**src/rtl/pooling_controller_if.sv**
```systemverilog
// Handshake and memory-bus bundle for the 2x2 average-pooling controller.
// The master side is the controller; the slave side is the memory/host environment.
interface pooling_controller_if #(
    parameter int ADDR_W = 10
);
    logic                     start;
    logic                     rd_en;
    logic [ADDR_W-1:0]        rd_addr;
    logic signed [15:0]       rd_data;
    logic                     wr_en;
    logic [ADDR_W-1:0]        wr_addr;
    logic [13:0]              wr_data;
    logic                     busy;
    logic                     finish;

    modport master (
        input  start, rd_data,
        output rd_en, rd_addr, wr_en, wr_addr, wr_data, busy, finish
    );

    modport slave (
        output start, rd_data,
        input  rd_en, rd_addr, wr_en, wr_addr, wr_data, busy, finish
    );
endinterface

```
**src/rtl/pooling_controller.sv**
```systemverilog
// 2x2 average pooling over an N x N signed feature map: four reads per window,
// one capture cycle for the late read data, then one write of the averaged pixel.
module pooling_controller #(
    parameter int N      = 28,
    parameter int ADDR_W = 10
) (
    input  logic                 clk,
    input  logic                 rst,
    pooling_controller_if.master bus
);
    localparam int                HALF = N / 2;
    localparam logic [ADDR_W-1:0] NW   = ADDR_W'(N);
    localparam logic [ADDR_W-1:0] HW   = ADDR_W'(HALF);
    localparam logic [ADDR_W-1:0] LAST = ADDR_W'(HALF - 1);

    typedef enum logic [2:0] {IDLE, RD, TAIL, WR, DONE} state_t;

    state_t             state_q, state_d;
    logic [ADDR_W-1:0]  r_q, r_d, c_q, c_d;
    logic [1:0]         k_q, k_d;
    logic signed [17:0] acc_q, acc_d;
    logic [ADDR_W-1:0]  rd_addr_q, rd_addr_d;
    logic [ADDR_W-1:0]  wr_addr_q, wr_addr_d;
    logic [13:0]        wr_data_q, wr_data_d;

    logic [ADDR_W-1:0]  row, col, rd_addr_now, wr_addr_now;
    logic signed [17:0] avg;
    logic signed [17:0] pix;

    always_comb begin
        row         = (r_q << 1) + ADDR_W'(k_q[1]);
        col         = (c_q << 1) + ADDR_W'(k_q[0]);
        rd_addr_now = row * NW + col;
        wr_addr_now = r_q * HW + c_q;
        avg         = acc_q >>> 2;
        pix         = {{2{bus.rd_data[15]}}, bus.rd_data};
    end

    always_comb begin
        state_d   = state_q;
        r_d       = r_q;
        c_d       = c_q;
        k_d       = k_q;
        acc_d     = acc_q;
        rd_addr_d = rd_addr_q;
        wr_addr_d = wr_addr_q;
        wr_data_d = wr_data_q;
        case (state_q)
            IDLE: begin
                if (bus.start) begin
                    state_d = RD;
                    r_d     = '0;
                    c_d     = '0;
                    k_d     = '0;
                    acc_d   = '0;
                end
            end
            RD: begin
                rd_addr_d = rd_addr_now;
                // data for the previous read lands now; k=0 has nothing pending
                if (k_q != 2'd0) acc_d = acc_q + pix;
                k_d = k_q + 2'd1;
                if (k_q == 2'd3) state_d = TAIL;
            end
            TAIL: begin
                acc_d   = acc_q + pix;
                state_d = WR;
            end
            WR: begin
                wr_addr_d = wr_addr_now;
                wr_data_d = avg[13:0];
                acc_d     = '0;
                k_d       = '0;
                if (c_q < LAST) begin
                    c_d     = c_q + 1'b1;
                    state_d = RD;
                end else if (r_q < LAST) begin
                    c_d     = '0;
                    r_d     = r_q + 1'b1;
                    state_d = RD;
                end else begin
                    state_d = DONE;
                end
            end
            DONE:    state_d = IDLE;
            default: state_d = IDLE;
        endcase
    end

    always_ff @(posedge clk) begin
        if (rst) begin
            state_q   <= IDLE;
            r_q       <= '0;
            c_q       <= '0;
            k_q       <= '0;
            acc_q     <= '0;
            rd_addr_q <= '0;
            wr_addr_q <= '0;
            wr_data_q <= '0;
        end else begin
            state_q   <= state_d;
            r_q       <= r_d;
            c_q       <= c_d;
            k_q       <= k_d;
            acc_q     <= acc_d;
            rd_addr_q <= rd_addr_d;
            wr_addr_q <= wr_addr_d;
            wr_data_q <= wr_data_d;
        end
    end

    // Strobed outputs are live in their state and hold the last issued value otherwise.
    assign bus.rd_en   = (state_q == RD);
    assign bus.rd_addr = bus.rd_en ? rd_addr_now : rd_addr_q;
    assign bus.wr_en   = (state_q == WR);
    assign bus.wr_addr = bus.wr_en ? wr_addr_now : wr_addr_q;
    assign bus.wr_data = bus.wr_en ? avg[13:0] : wr_data_q;
    assign bus.busy    = (state_q != IDLE);
    assign bus.finish  = (state_q == DONE);
endmodule

```
**src/flat_wrapper.sv**
```systemverilog
// flat-port wrapper written by rule: the top's interface ports become plain ports
module pooling_controller_flat 
#(
    parameter int N      = 28,
    parameter int ADDR_W = 10
)
  (clk, rst, bus_start, bus_rd_data, bus_rd_en, bus_rd_addr, bus_wr_en, bus_wr_addr, bus_wr_data, bus_busy, bus_finish);
  pooling_controller_if #(.ADDR_W(ADDR_W)) bus_i ();
  input  logic clk;
  input  logic rst;
  input wire logic [$bits(bus_i.start)-1:0] bus_start;
  input wire logic [$bits(bus_i.rd_data)-1:0] bus_rd_data;
  output wire logic [$bits(bus_i.rd_en)-1:0] bus_rd_en;
  output wire logic [$bits(bus_i.rd_addr)-1:0] bus_rd_addr;
  output wire logic [$bits(bus_i.wr_en)-1:0] bus_wr_en;
  output wire logic [$bits(bus_i.wr_addr)-1:0] bus_wr_addr;
  output wire logic [$bits(bus_i.wr_data)-1:0] bus_wr_data;
  output wire logic [$bits(bus_i.busy)-1:0] bus_busy;
  output wire logic [$bits(bus_i.finish)-1:0] bus_finish;
  assign bus_i.start = bus_start;
  assign bus_i.rd_data = bus_rd_data;
  assign bus_rd_en = bus_i.rd_en;
  assign bus_rd_addr = bus_i.rd_addr;
  assign bus_wr_en = bus_i.wr_en;
  assign bus_wr_addr = bus_i.wr_addr;
  assign bus_wr_data = bus_i.wr_data;
  assign bus_busy = bus_i.busy;
  assign bus_finish = bus_i.finish;
  pooling_controller #(.N(N), .ADDR_W(ADDR_W)) u_core (.clk(clk), .rst(rst), .bus(bus_i));
endmodule
```
**config.mk**
```make
export PLATFORM = asap7
export DESIGN_NAME = pooling_controller_flat
export DESIGN_NICKNAME = d
export VERILOG_FILES = /design/src/rtl/pooling_controller_if.sv /design/src/rtl/pooling_controller.sv /design/src/flat_wrapper.sv
export SDC_FILE = /design/constraint.sdc
export NUM_CORES = 1
export LEC_CHECK = 0
export ABC_AREA = 1
export BUFFER_PORTS_ARGS = -buffer_cell BUFx2_ASAP7_75t_R
export CORE_MARGIN = 1.5
export CORE_UTILIZATION = 35
export CORNER = TC
export CTS_CLUSTER_SIZE = 14
export DETAILED_ROUTE_END_ITERATION = 10
export GPL_TIMING_DRIVEN = 0
export PLACE_DENSITY = 0.61
export SYNTH_ARGS = -nofsm -noshare
export SYNTH_HDL_FRONTEND = slang
export SYNTH_SLANG_ARGS = --single-unit
```
**constraint.sdc**
```tcl
# times in ps, capacitances in fF
create_clock -name clk -period 700 [get_ports clk]
set_input_delay 105 -clock clk [delete_from_list [all_inputs] [get_ports clk]]
set_output_delay 105 -clock clk [all_outputs]
set_load 0.5 [all_outputs]
```
# Word-level counts from Yosys, hierarchy flattened

Index checks and enable logic that the tools add are counted.

Register bits after elaboration: 77
Input port bits: 19
Output and inout bits: 38

$add $sub $neg: 8
$mul: 2
Magnitude comparators: 2
Eq/ne operators: 11
Mux-type cells: 20
Reductions and logical operators: 11

Operators by type and width:

| kind                    | count |
|---|---|
| $pmux W18 S4            | 1 |
| $mux W10                | 7 |
| $pmux W10 S2            | 2 |
| $mux W18                | 2 |
| $add A10 B1 Y10         | 2 |
| $add A10 B1 Y10 const B | 2 |
| $add A10 B10 Y10        | 2 |
| $lt A10 B4 Y1 const B   | 2 |
| $add A18 B16 Y18        | 1 |
| $mux W14                | 1 |
| $mux W3                 | 4 |
| $pmux W3 S4             | 1 |
| $mul A10 B3 Y8 const B  | 1 |
| $mul A10 B3 Y9 const B  | 1 |
| $ne A2 B2 Y1 const B    | 5 |
| $eq A3 B2 Y1 const B    | 2 |
| $pmux W2 S3             | 1 |
| $reduce_and A3 Y1       | 2 |
| $reduce_bool A3 Y1      | 2 |
| $reduce_and A2 Y1       | 2 |
| $reduce_and A4 Y1       | 1 |
| $reduce_bool A2 Y1      | 2 |
| $reduce_bool A4 Y1      | 1 |
| $eq A3 B1 Y1 const B    | 1 |
| other kinds (6)         | 6 |

# Logic depth before layout (Yosys ltp)

Gate-level depths: netlist of run 1.

Depth in word-level cells: 4
Depth in mapped cells: 15
Depth with buffers taken out: 14

# Least setup slack after synthesis of run 1

Ideal clock, no wire load.

Kind: reg-to-output
From: register u_core.r_q[1]
To: output bus_rd_addr[9]
Arrival time: 434.6 ps
Data required time: 595.0 ps
Path slack: 160.4 ps
Cell stages (with the launch flop): 12
Buffers on the path: 0
Path through: DFFHQNx1 INVx1 FAx1 INVx1 AO32x1 INVx1 FAx1 AND3x1 AND2x2 AND3x1 OAI21x1 NAND2x1

Longest elaborated chain between the ends: 4

RTL lines:

| item                   | RTL line                  | text |
|---|---|---|
| from (decl)            | pooling_controller.sv:19  | `logic [ADDR_W-1:0] r_q, r_d, c_q, c_d;` |
| from (signal assigned) | pooling_controller.sv:102 | `r_q <= r_d;` |
| $add A10 B1 Y10        | pooling_controller.sv:31  | `row = (r_q << 1) + ADDR_W'(k_q[1]);` |
| $mul A10 B3 Y8         | pooling_controller.sv:33  | `rd_addr_now = row * NW + col;` |
| $add A10 B10 Y10       | pooling_controller.sv:33  |  |
| $mux W10               | pooling_controller.sv:114 | `assign bus.rd_addr = bus.rd_en ? rd_addr_now : rd_addr_q;` |
| to (decl)              | flat_wrapper.sv:14        | `output wire logic [$bits(bus_i.rd_addr)-1:0] bus_rd_addr;` |

Every way passes these cells.

# Worst setup path after layout of run 1

Same ends and word-level chain as after synthesis.

==> results of run 1 <==
final timing paths:
path | startpoint | end | depth (start not counted)
worst max register to register | u_core.r_q[1]$_SDFFE_PP0P_ | u_core.rd_addr_q[9]$_SDFF_PP0_ | 11
worst min register to register | u_core.c_q[3]$_SDFFE_PP0P_ | u_core.c_q[3]$_SDFFE_PP0P_ | 1
worst max-delay path | u_core.r_q[1]$_SDFFE_PP0P_ | bus_rd_addr[9] | 12
worst min-delay path | u_core.c_q[3]$_SDFFE_PP0P_ | u_core.c_q[3]$_SDFFE_PP0P_ | 1
final cells by class:
class                      instances  area (um2)
sequential                        69        20.1
clock buffer                      14        1.41
clock inverter                     1      0.0729
timing repair buffer              56        4.08
buffer                            18        1.43
inverter                          88        3.98
fill                             984         116
multi-input combinational        413        44.4
tap                              102        2.97
Yosys cell counts (all sizes together):
master,number,share of area
AND2,69,0.087
AND3,21,0.026
AND4,2,0.0029
AO21,50,0.063
AO22,1,0.0019
AO32,1,0.0017
AOI21,38,0.063
AOI221,1,0.0029
BUF,18,0.020
DFFHQN,69,0.29
FA,14,0.041
INV,88,0.057
NAND2,40,0.052
NAND3,1,0.0023
NOR2,72,0.093
NOR3,1,0.0023
OA21,6,0.0088
OA211,3,0.0050
OAI21,27,0.045
OAI22,9,0.019
OR2,7,0.0092
OR3,6,0.0075
OR4,1,0.0017
XNOR2,22,0.051
XOR2,21,0.048
power breakdown:
part / switching [mW] / internal [mW]
Clock: 0.0407 / 0.0352
Sequential: 0.00429 / 0.123
Combinational: 0.0423 / 0.0333
Total: 0.0873 / 0.192
logic make-up after synthesis:
family | Yosys count | synth area share
adders and majority gates | 14 | 0.0409
xor gates and xnor gates | 43 | 0.0991
buffers and inverters | 106 | 0.0774
and+or+nand+nor | 220 | 0.285
DFF | 69 | 0.288
AOI/OAI and AO/OA | 136 | 0.210
metrics by stage:
stage,setup slack (ps),power [mW],instance area (um2)
2_1_floorplan,160,0.196,69.9
3_3_place_gp,107,0.208,76.9
3_5_place_dp,103,0.209,76.9
4_1_cts,28.1,0.282,78.4
5_1_grt,6.80,0.289,78.4
6_report,38.3,0.279,78.4
flip-flops by register name, summed over array words and instances, names as in the netlist:
name              flops
u_core.k_q            2
u_core.acc_q         16
u_core.state_q        3
u_core.r_q           10
u_core.rd_addr_q     10
u_core.c_q            4
u_core.wr_data_q     14
u_core.wr_addr_q     10
metal layers:
| metal | wire length, um | part of all wire | vias to the layer above |
|---|---|---|---|
| M6 | 0 | 0 | 0 |
| M3 | 680 | 0.49 | 202 |
| M5 | 36 | 0.026 | 0 |
| M2 | 570 | 0.41 | 2567 |
| M1 | - | - | 1952 |
| M4 | 99 | 0.071 | 40 |
| M7 | 0 | 0 | - |
==> metrics.txt, run 1 <==
GRT Total Usage=0.0589; ant diodes=0; R2R setup slack=211 ps; Critical Path AT=557 ps; commonest cells after routing, fill and taps aside=INVx1, BUFx2, DFFHQNx1; share of post-route cells with drive strength above 1=0.341; DP Cell Count=746; Core Region=194 um2; Hold WS=54.0 ps; Die ar.=293 um2; Worst VDD drop=0.947 mV; DR vias=4761; CP Class=reg -> out; Most Frequent Cell on Critical Path=INVx1; Fin. Hold Viols=0; Pleak=75.4 nW; status=completed; clk root buf=BUFx4; Worst Path Max Fanout=6; Seq/Total Area, Yosys=0.288; final wirelength=1.39 mm; fmax=1510 MHz; Yosys reg bits=69; pwr/cell area=3560 nW/um2; Worst Path Buf+Inv=4; YS warnings=1; GRT M4 Usage=0.0197; Bufs on Longest Clock Path=2; DR vias/cell=6.26; Final HPWL DP=1.11 mm; worst rel slew slack=0.651; most common cell after layout, fill and taps aside=INVx1; gpl congestion=0.572; Area Growth Syn to Fin=12.2%; Avg Synthesized Cell Area=0.119 um2; CP cell instances=INVx1 -> FAx1 -> INVx1 -> AO32x1 -> INVx1 -> FAx1 -> AND3x1 -> AND2x2 -> AND3x1 -> OAI21x1 -> NAND2x1 -> BUFx2; critical path's top delay family=adder cells; post-detailed-route count of antenna-violating nets=0; Clk Latency, worst-skew pair=64 ps; DRC viols=0; Post-Layout Cell Count=761; # IOs=57; Worst-Margin Slew=112 ps; CTS sink cnt=69; setup TNS=0 ps; Post-CTS Repair Setup Buffers=0; Synth Net Count=621; global routing's busiest layer=M2; CTS Hold Bufs=0; Worst Setup End Kind=output port; M3 usage=0.119; Die Height=17.1 um; Hold Crit Class=reg -> reg; required time of the critical path=595 ps; # rows=51; fin util=0.404; CTS tree=done; clk slew on worst S/H paths=22 ps; Port Buffers=56; Tcrit/Tclk final=0.945; Die X=17.1 um; number of nets in the layout=688; Worst Skew=4.35 ps; post-cts sizing count=0; synth unique cells=36; minimum clock period=662 ps; vias in the first global route=4582; synthesized instance count=588; grt ovf=0; CP max stage delay=82 ps; max-cap viol count=0; critical path's slowest cell=DFFHQNx1; post-synthesis cell area=69.9 um2; Initial Util=0.360; Pins Over Slew Limit=0; drt pass-1 iters=4; final-report setup violation count=0; unrepaired setup endpoints after global routing=no; global-route track usage on M2=0.131; drt wl/cell=1.82 um; CP Launch Type=register; first-pass GRT wire length=2.25 mm; initial DRC count=49; CTS buffer count=9; H-tree level count=3; largest net degree at the start of global routing=11
No activity file was read; power rests on OpenSTA's default activity.
==> run 2, diff against run 1 <==
- CORE_UTILIZATION: 35 -> 50
- PLACE_DENSITY: 0.61 -> 0.78
==> run 2 against run 1 <==
  * Combinational power hardly changed
  * Non-clock buffer count is the same
  * Clock skew is essentially flat
  * Fmax decreased by 0.23%
  * Critical path depth stayed put
  * Power up 9.7%
  * Flip-flop and latch count stayed put
  * Critical path type unchanged
==> metrics.txt, run 2 (same netlist as run 1, synthesis figures left out) <==
Die X=14.8 um (-13%); # IOs=57 (unchanged); Worst-Margin Slew=107 ps (-4.55 ps); gpl congestion=0.535 (-6.4%); ant diodes=0 (unchanged); CP Launch Type=register; Die ar.=220 um2 (-25%); vias in the first global route=4755 (+3.8%); Fillers=716 (-27%); pwr/cell area=3890 nW/um2 (+9.3%); Tcrit/Tclk final=0.948 (+0.00220); CTS tree=done; # rows=43 (-16%); Worst Setup End Kind=output port; Critical Path AT=558 ps (+2 ps); post-detailed-route count of antenna-violating nets=0 (unchanged); Hold Crit Class=reg -> reg; Bufs on Longest Clock Path=2 (unchanged); final wirelength=1.33 mm (-4.3%); clk root buf=BUFx4; DR vias/cell=6.49 (+3.7%); setup TNS=0 ps (unchanged); worst setup slack after layout=36.7 ps (-1.54 ps); DP Area=76.5 um2 (-0.61%); Die Height=14.8 um (-13%); Top Metal Used=M5; status=completed; M2 Wirelength=512 um (-10%); largest net degree at the start of global routing=13 (+2); GRT Total Usage=0.0757 (+0.0168); M4 WL=104 um (+5.1%); Worst Skew=4.36 ps (+0.00627 ps); worst rel slew slack=0.665 (+0.0142); post-cts sizing count=0 (unchanged); Fin. Hold Viols=0 (unchanged); minimum clock period=663 ps (+1.54 ps); Post-CTS Repair Setup Buffers=0 (unchanged); final-report setup violation count=0 (unchanged); Clk Latency, worst-skew pair=64 ps (about the same); Pleak=76.7 nW (+1.7%); CTS Hold Bufs=0 (unchanged); CP Class=reg -> out; M3 WL=674 um (-0.88%); drt pass-1 iters=4 (unchanged); Worst Path Max Fanout=6 (unchanged); Final HPWL DP=1.07 mm (-4.0%); CTS sink cnt=69 (unchanged); clk slew on worst S/H paths=25 ps (+3 ps); Initial Util=0.511 (+0.151); grt ovf=0 (unchanged); total power=0.306 mW (+9.7%); commonest cells after routing, fill and taps aside=INVx1, BUFx2, DFFHQNx1; DRC viols=0 (unchanged); Top reg by flops=u_core.acc_q; Reg area=20.1 um2 (unchanged); Worst VDD drop=1.26 mV (+34%); CTS buffer count=9 (unchanged); fmax=1510 MHz (-0.23%); Place WS=106 ps (+3.44 ps); Largest regs=u_core.acc_q x16, u_core.wr_data_q x14; H-tree level count=3 (unchanged); fin area=78.7 um2 (+0.35%); area taken by multi-input logic gates=44.4 um2 (unchanged); Area Growth Syn to Fin=12.6%; Core Region=137 um2 (-30%); unrepaired setup endpoints after global routing=no; most common cell after layout, fill and taps aside=INVx1; Port Buffers=56 (unchanged); max reg flops=16 (unchanged); Pins Over Slew Limit=0 (unchanged); share of post-route cells with drive strength above 1=0.342 (+0.000998); DR vias=4842 (+1.7%); max-cap viol count=0 (unchanged); initial DRC count=55 (+12%); required time of the critical path=595 ps (about the same); number of nets in the layout=688 (unchanged); drt wl/cell=1.78 um (-2.3%); first-pass GRT wire length=2.21 mm (-1.6%)
==> run 2: layout make-up <==
cell class | instances | area share
plain buffers | 18 | 0.0182
clock buffers | 13 | 0.0252
clock inverters | 3 | 0.00315
inverters | 88 | 0.0506
multi-input cells | 413 | 0.564
flip-flops and latches | 69 | 0.256
well taps | 86 | 0.0319
repair buffers | 56 | 0.0519
==> run 2: final timing paths <==
path                              start                              to  slack (ps)  cells after the start
max          u_core.r_q[1]$_SDFFE_PP0P_                  bus_rd_addr[9]          37                     12
min          u_core.c_q[3]$_SDFFE_PP0P_      u_core.c_q[3]$_SDFFE_PP0P_          56                      1
max reg2reg  u_core.r_q[1]$_SDFFE_PP0P_  u_core.rd_addr_q[9]$_SDFF_PP0_         208                     11
min reg2reg  u_core.c_q[3]$_SDFFE_PP0P_      u_core.c_q[3]$_SDFFE_PP0P_          56                      1
==> run 2: critical path, cell delays in order, from the launching register on <==
cell and delay [ps]:
DFFHQNx1 83, INVx1 40, FAx1 74, INVx1 18, AO32x1 34, INVx1 18, FAx1 73, AND3x1 46
AND2x2 31, AND3x1 28, OAI21x1 15, NAND2x1 14, BUFx2 19
==> run 2: routing by layer <==
| metal | global-route usage | vias up |
|---|---|---|
| M1 | - | 1952 |
| M2 | 0.165 | 2632 |
| M3 | 0.156 | 217 |
| M4 | 0.0218 | 41 |
| M5 | 0.0242 | 0 |
| M6 | 0 | 0 |
| M7 | 0 | - |
==> run 2: power breakdown <==
| group | switching [mW] | internal (mW) | total (mW) |
|---|---|---|---|
| logic | 0.0425 | 0.0333 | 0.0758 |
| clock network | 0.0455 | 0.0574 | 0.103 |
| registers | 0.00430 | 0.123 | 0.128 |
| total | 0.0923 | 0.214 | 0.306 |
==> run 2: stage by stage <==
| stage | utilization | hold slack (ps) | cells |
|---|---|---|---|
| after global placement | 0.560 | 53.7 | 730 |
| after global routing | 0.576 | 58.6 | 746 |
| after floorplan | - | 52.0 | 588 |
| final | 0.576 | 55.8 | 746 |
| after CTS | 0.576 | 55.5 | 746 |
| after detailed placement | 0.560 | 55.1 | 730 |
==> run 3, diff against run 2 <==
- CORE_UTILIZATION: 50 -> 46
- GPL_TIMING_DRIVEN: 0 -> not set
- PLACE_DENSITY: 0.78 -> 0.74
- SETUP_SLACK_MARGIN: not set -> 40.0
==> run 3 against run 2 <==
  * Die area increased by 6.9%
  * Largest cell class unchanged
  * Sequential power hardly changed
  * Critical path depth rose by 3
==> metrics.txt, run 3 (same netlist as run 1, synthesis figures left out) <==
CTS Hold Bufs=0 (unchanged); post-detailed-route count of antenna-violating nets=0 (unchanged); required time of the critical path=595 ps (about the same); clk root buf=BUFx4; # rows=45 (+4.7%); unrepaired setup endpoints after global routing=no; fin util=0.523 (-0.0531); largest net degree at the start of global routing=44 (+31); max-cap viol count=0 (unchanged); Worst Skew=4.05 ps (-0.315 ps); share of post-route cells with drive strength above 1=0.333 (-0.00960); Clk Latency, worst-skew pair=64 ps (about the same); Die ar.=235 um2 (+6.9%); ant diodes=0 (unchanged); Fin. Hold Viols=0 (unchanged); DR vias/cell=6.30 (-2.9%); gpl congestion=0.540 (+0.92%); Pins Over Slew Limit=0 (unchanged); Pleak=76.2 nW (-0.63%); worst rel slew slack=0.307 (-0.358); drt pass-1 iters=3 (-1); number of nets in the layout=677 (-1.6%); Area Growth Syn to Fin=11.9%; first-pass GRT wire length=2.09 mm (-5.7%); Core Region=150 um2 (+9.5%); clk slew on worst S/H paths=24 ps (-2 ps); Worst Path Max Fanout=6 (unchanged); minimum clock period=624 ps (-39.2 ps); final-report setup violation count=0 (unchanged); Port Buffers=56 (unchanged); setup TNS=0 ps (unchanged); Hold Crit Class=reg -> reg; most common cell after layout, fill and taps aside=INVx1; Tcrit/Tclk final=0.892 (-0.0560); H-tree level count=3 (unchanged); Initial Util=0.467 (-0.0442); Worst VDD drop=1.10 mV (-13%); Worst-Margin Slew=222 ps (+115 ps); CTS tree=done; Post-Layout Cell Count=739 (-0.94%); Final HPWL DP=956 um (-10%); drt wl/cell=1.68 um (-5.9%); CP Class=reg -> out; status=completed; grt ovf=0 (unchanged); # IOs=57 (unchanged); fmax=1600 MHz (+6.3%); Reg area=20.1 um2 (about the same); area taken by multi-input logic gates=44.4 um2 (unchanged); Worst Setup End Kind=output port; DR vias=4657 (-3.8%); Critical Path AT=519 ps (-39 ps); initial DRC count=62 (+13%); DRC viols=0 (unchanged); Top reg by flops=u_core.acc_q; vias in the first global route=4631 (-2.6%); DP Cell Count=719 (-1.5%); Die X=15.3 um (+3.4%); CP Launch Type=register; Die Height=15.3 um (+3.4%); max reg flops=16 (unchanged); Largest regs=u_core.acc_q x16, u_core.wr_data_q x14; Bufs on Longest Clock Path=2 (unchanged); pwr/cell area=3970 nW/um2 (+2.0%); CTS buffer count=9 (unchanged); GRT Total Usage=0.0691 (-0.00659); Fillers=779 (+8.8%); CTS sink cnt=69 (unchanged); final wirelength=1.24 mm (-6.8%); commonest cells after routing, fill and taps aside=INVx1, AND2x2, NOR2x1, DFFHQNx1, BUFx2
[run 3: cell types whose count changed in the layout (fill, tap and decap cells not counted), sizes merged]
| cell | previous run | this run |
|---|---|---|
| INV | 91 | 90 |
| BUF | 87 | 77 |
[run 3: final timing paths]
check / cells after the start / startpoint / endpoint / slack (ps)
min: 1 / u_core.c_q[3]$_SDFFE_PP0P_ / u_core.c_q[3]$_SDFFE_PP0P_ / 54
min reg2reg: 1 / u_core.c_q[3]$_SDFFE_PP0P_ / u_core.c_q[3]$_SDFFE_PP0P_ / 54
max: 15 / u_core.r_q[1]$_SDFFE_PP0P_ / bus_wr_addr[9] / 76
max reg2reg: 14 / u_core.r_q[1]$_SDFFE_PP0P_ / u_core.wr_addr_q[9]$_SDFF_PP0_ / 250
[run 3: cell type report]
class                   count  share of cell area
flip-flops and latches     69               0.258
repair buffers             63              0.0600
clock buffers              14              0.0285
clock inverters             2             0.00224
well taps                  90              0.0336
inverters                  88              0.0509
multi-input cells         413               0.567
[run 3: metrics by stage]
stage / worst slack [ps] / cell area (um2) / hold WS (ps) / power (mW)
2_1_floorplan: 160 / 69.9 / 52.0 / 0.196
3_3_place_gp: 114 / 75.4 / 53.3 / 0.205
3_5_place_dp: 104 / 75.4 / 54.1 / 0.206
4_1_cts: 40.1 / 77.9 / 54.0 / 0.312
5_1_grt: 52.4 / 78.2 / 56.6 / 0.320
6_report: 75.9 / 78.2 / 53.8 / 0.310
[run 3: power breakdown]
| group | switching [mW] | total, mW | internal [mW] |
|---|---|---|---|
| logic | 0.0407 | 0.0726 | 0.0318 |
| clock network | 0.0457 | 0.110 | 0.0640 |
| registers | 0.00490 | 0.128 | 0.123 |
| total | 0.0913 | 0.310 | 0.219 |
[run 3: worst max-delay path, cell delays in order, from the launching register on]
cell and delay [ps]:
DFFHQNx1 84, INVx1 36, FAx1 67, INVx1 19, XOR2x2 32, FAx1 30
NOR2x1 22, INVx2 18, NOR2x2 17, NAND2x2 21, NOR2x2 16, NAND2x1 18
AND2x2 22, OAI21x1 13, NAND2x1 17, BUFx2 20
[run 3: layer usage]
layer  global-route usage  routed length [um]
M7                      0                   0
M6                      0                   0
M5                 0.0210                  31
M4                 0.0237                  89
M3                  0.143                 622
M2                  0.147                 495
[run 3: what timing repair did]
| item | 4_1_cts | 5_1_grt |
|---|---|---|
| endpoints found under the setup margin | 1 | 2 |
| setup buffers | 1 | 3 |
| gates resized for setup | 1 | 0 |
| pin swaps | 0 | 2 |
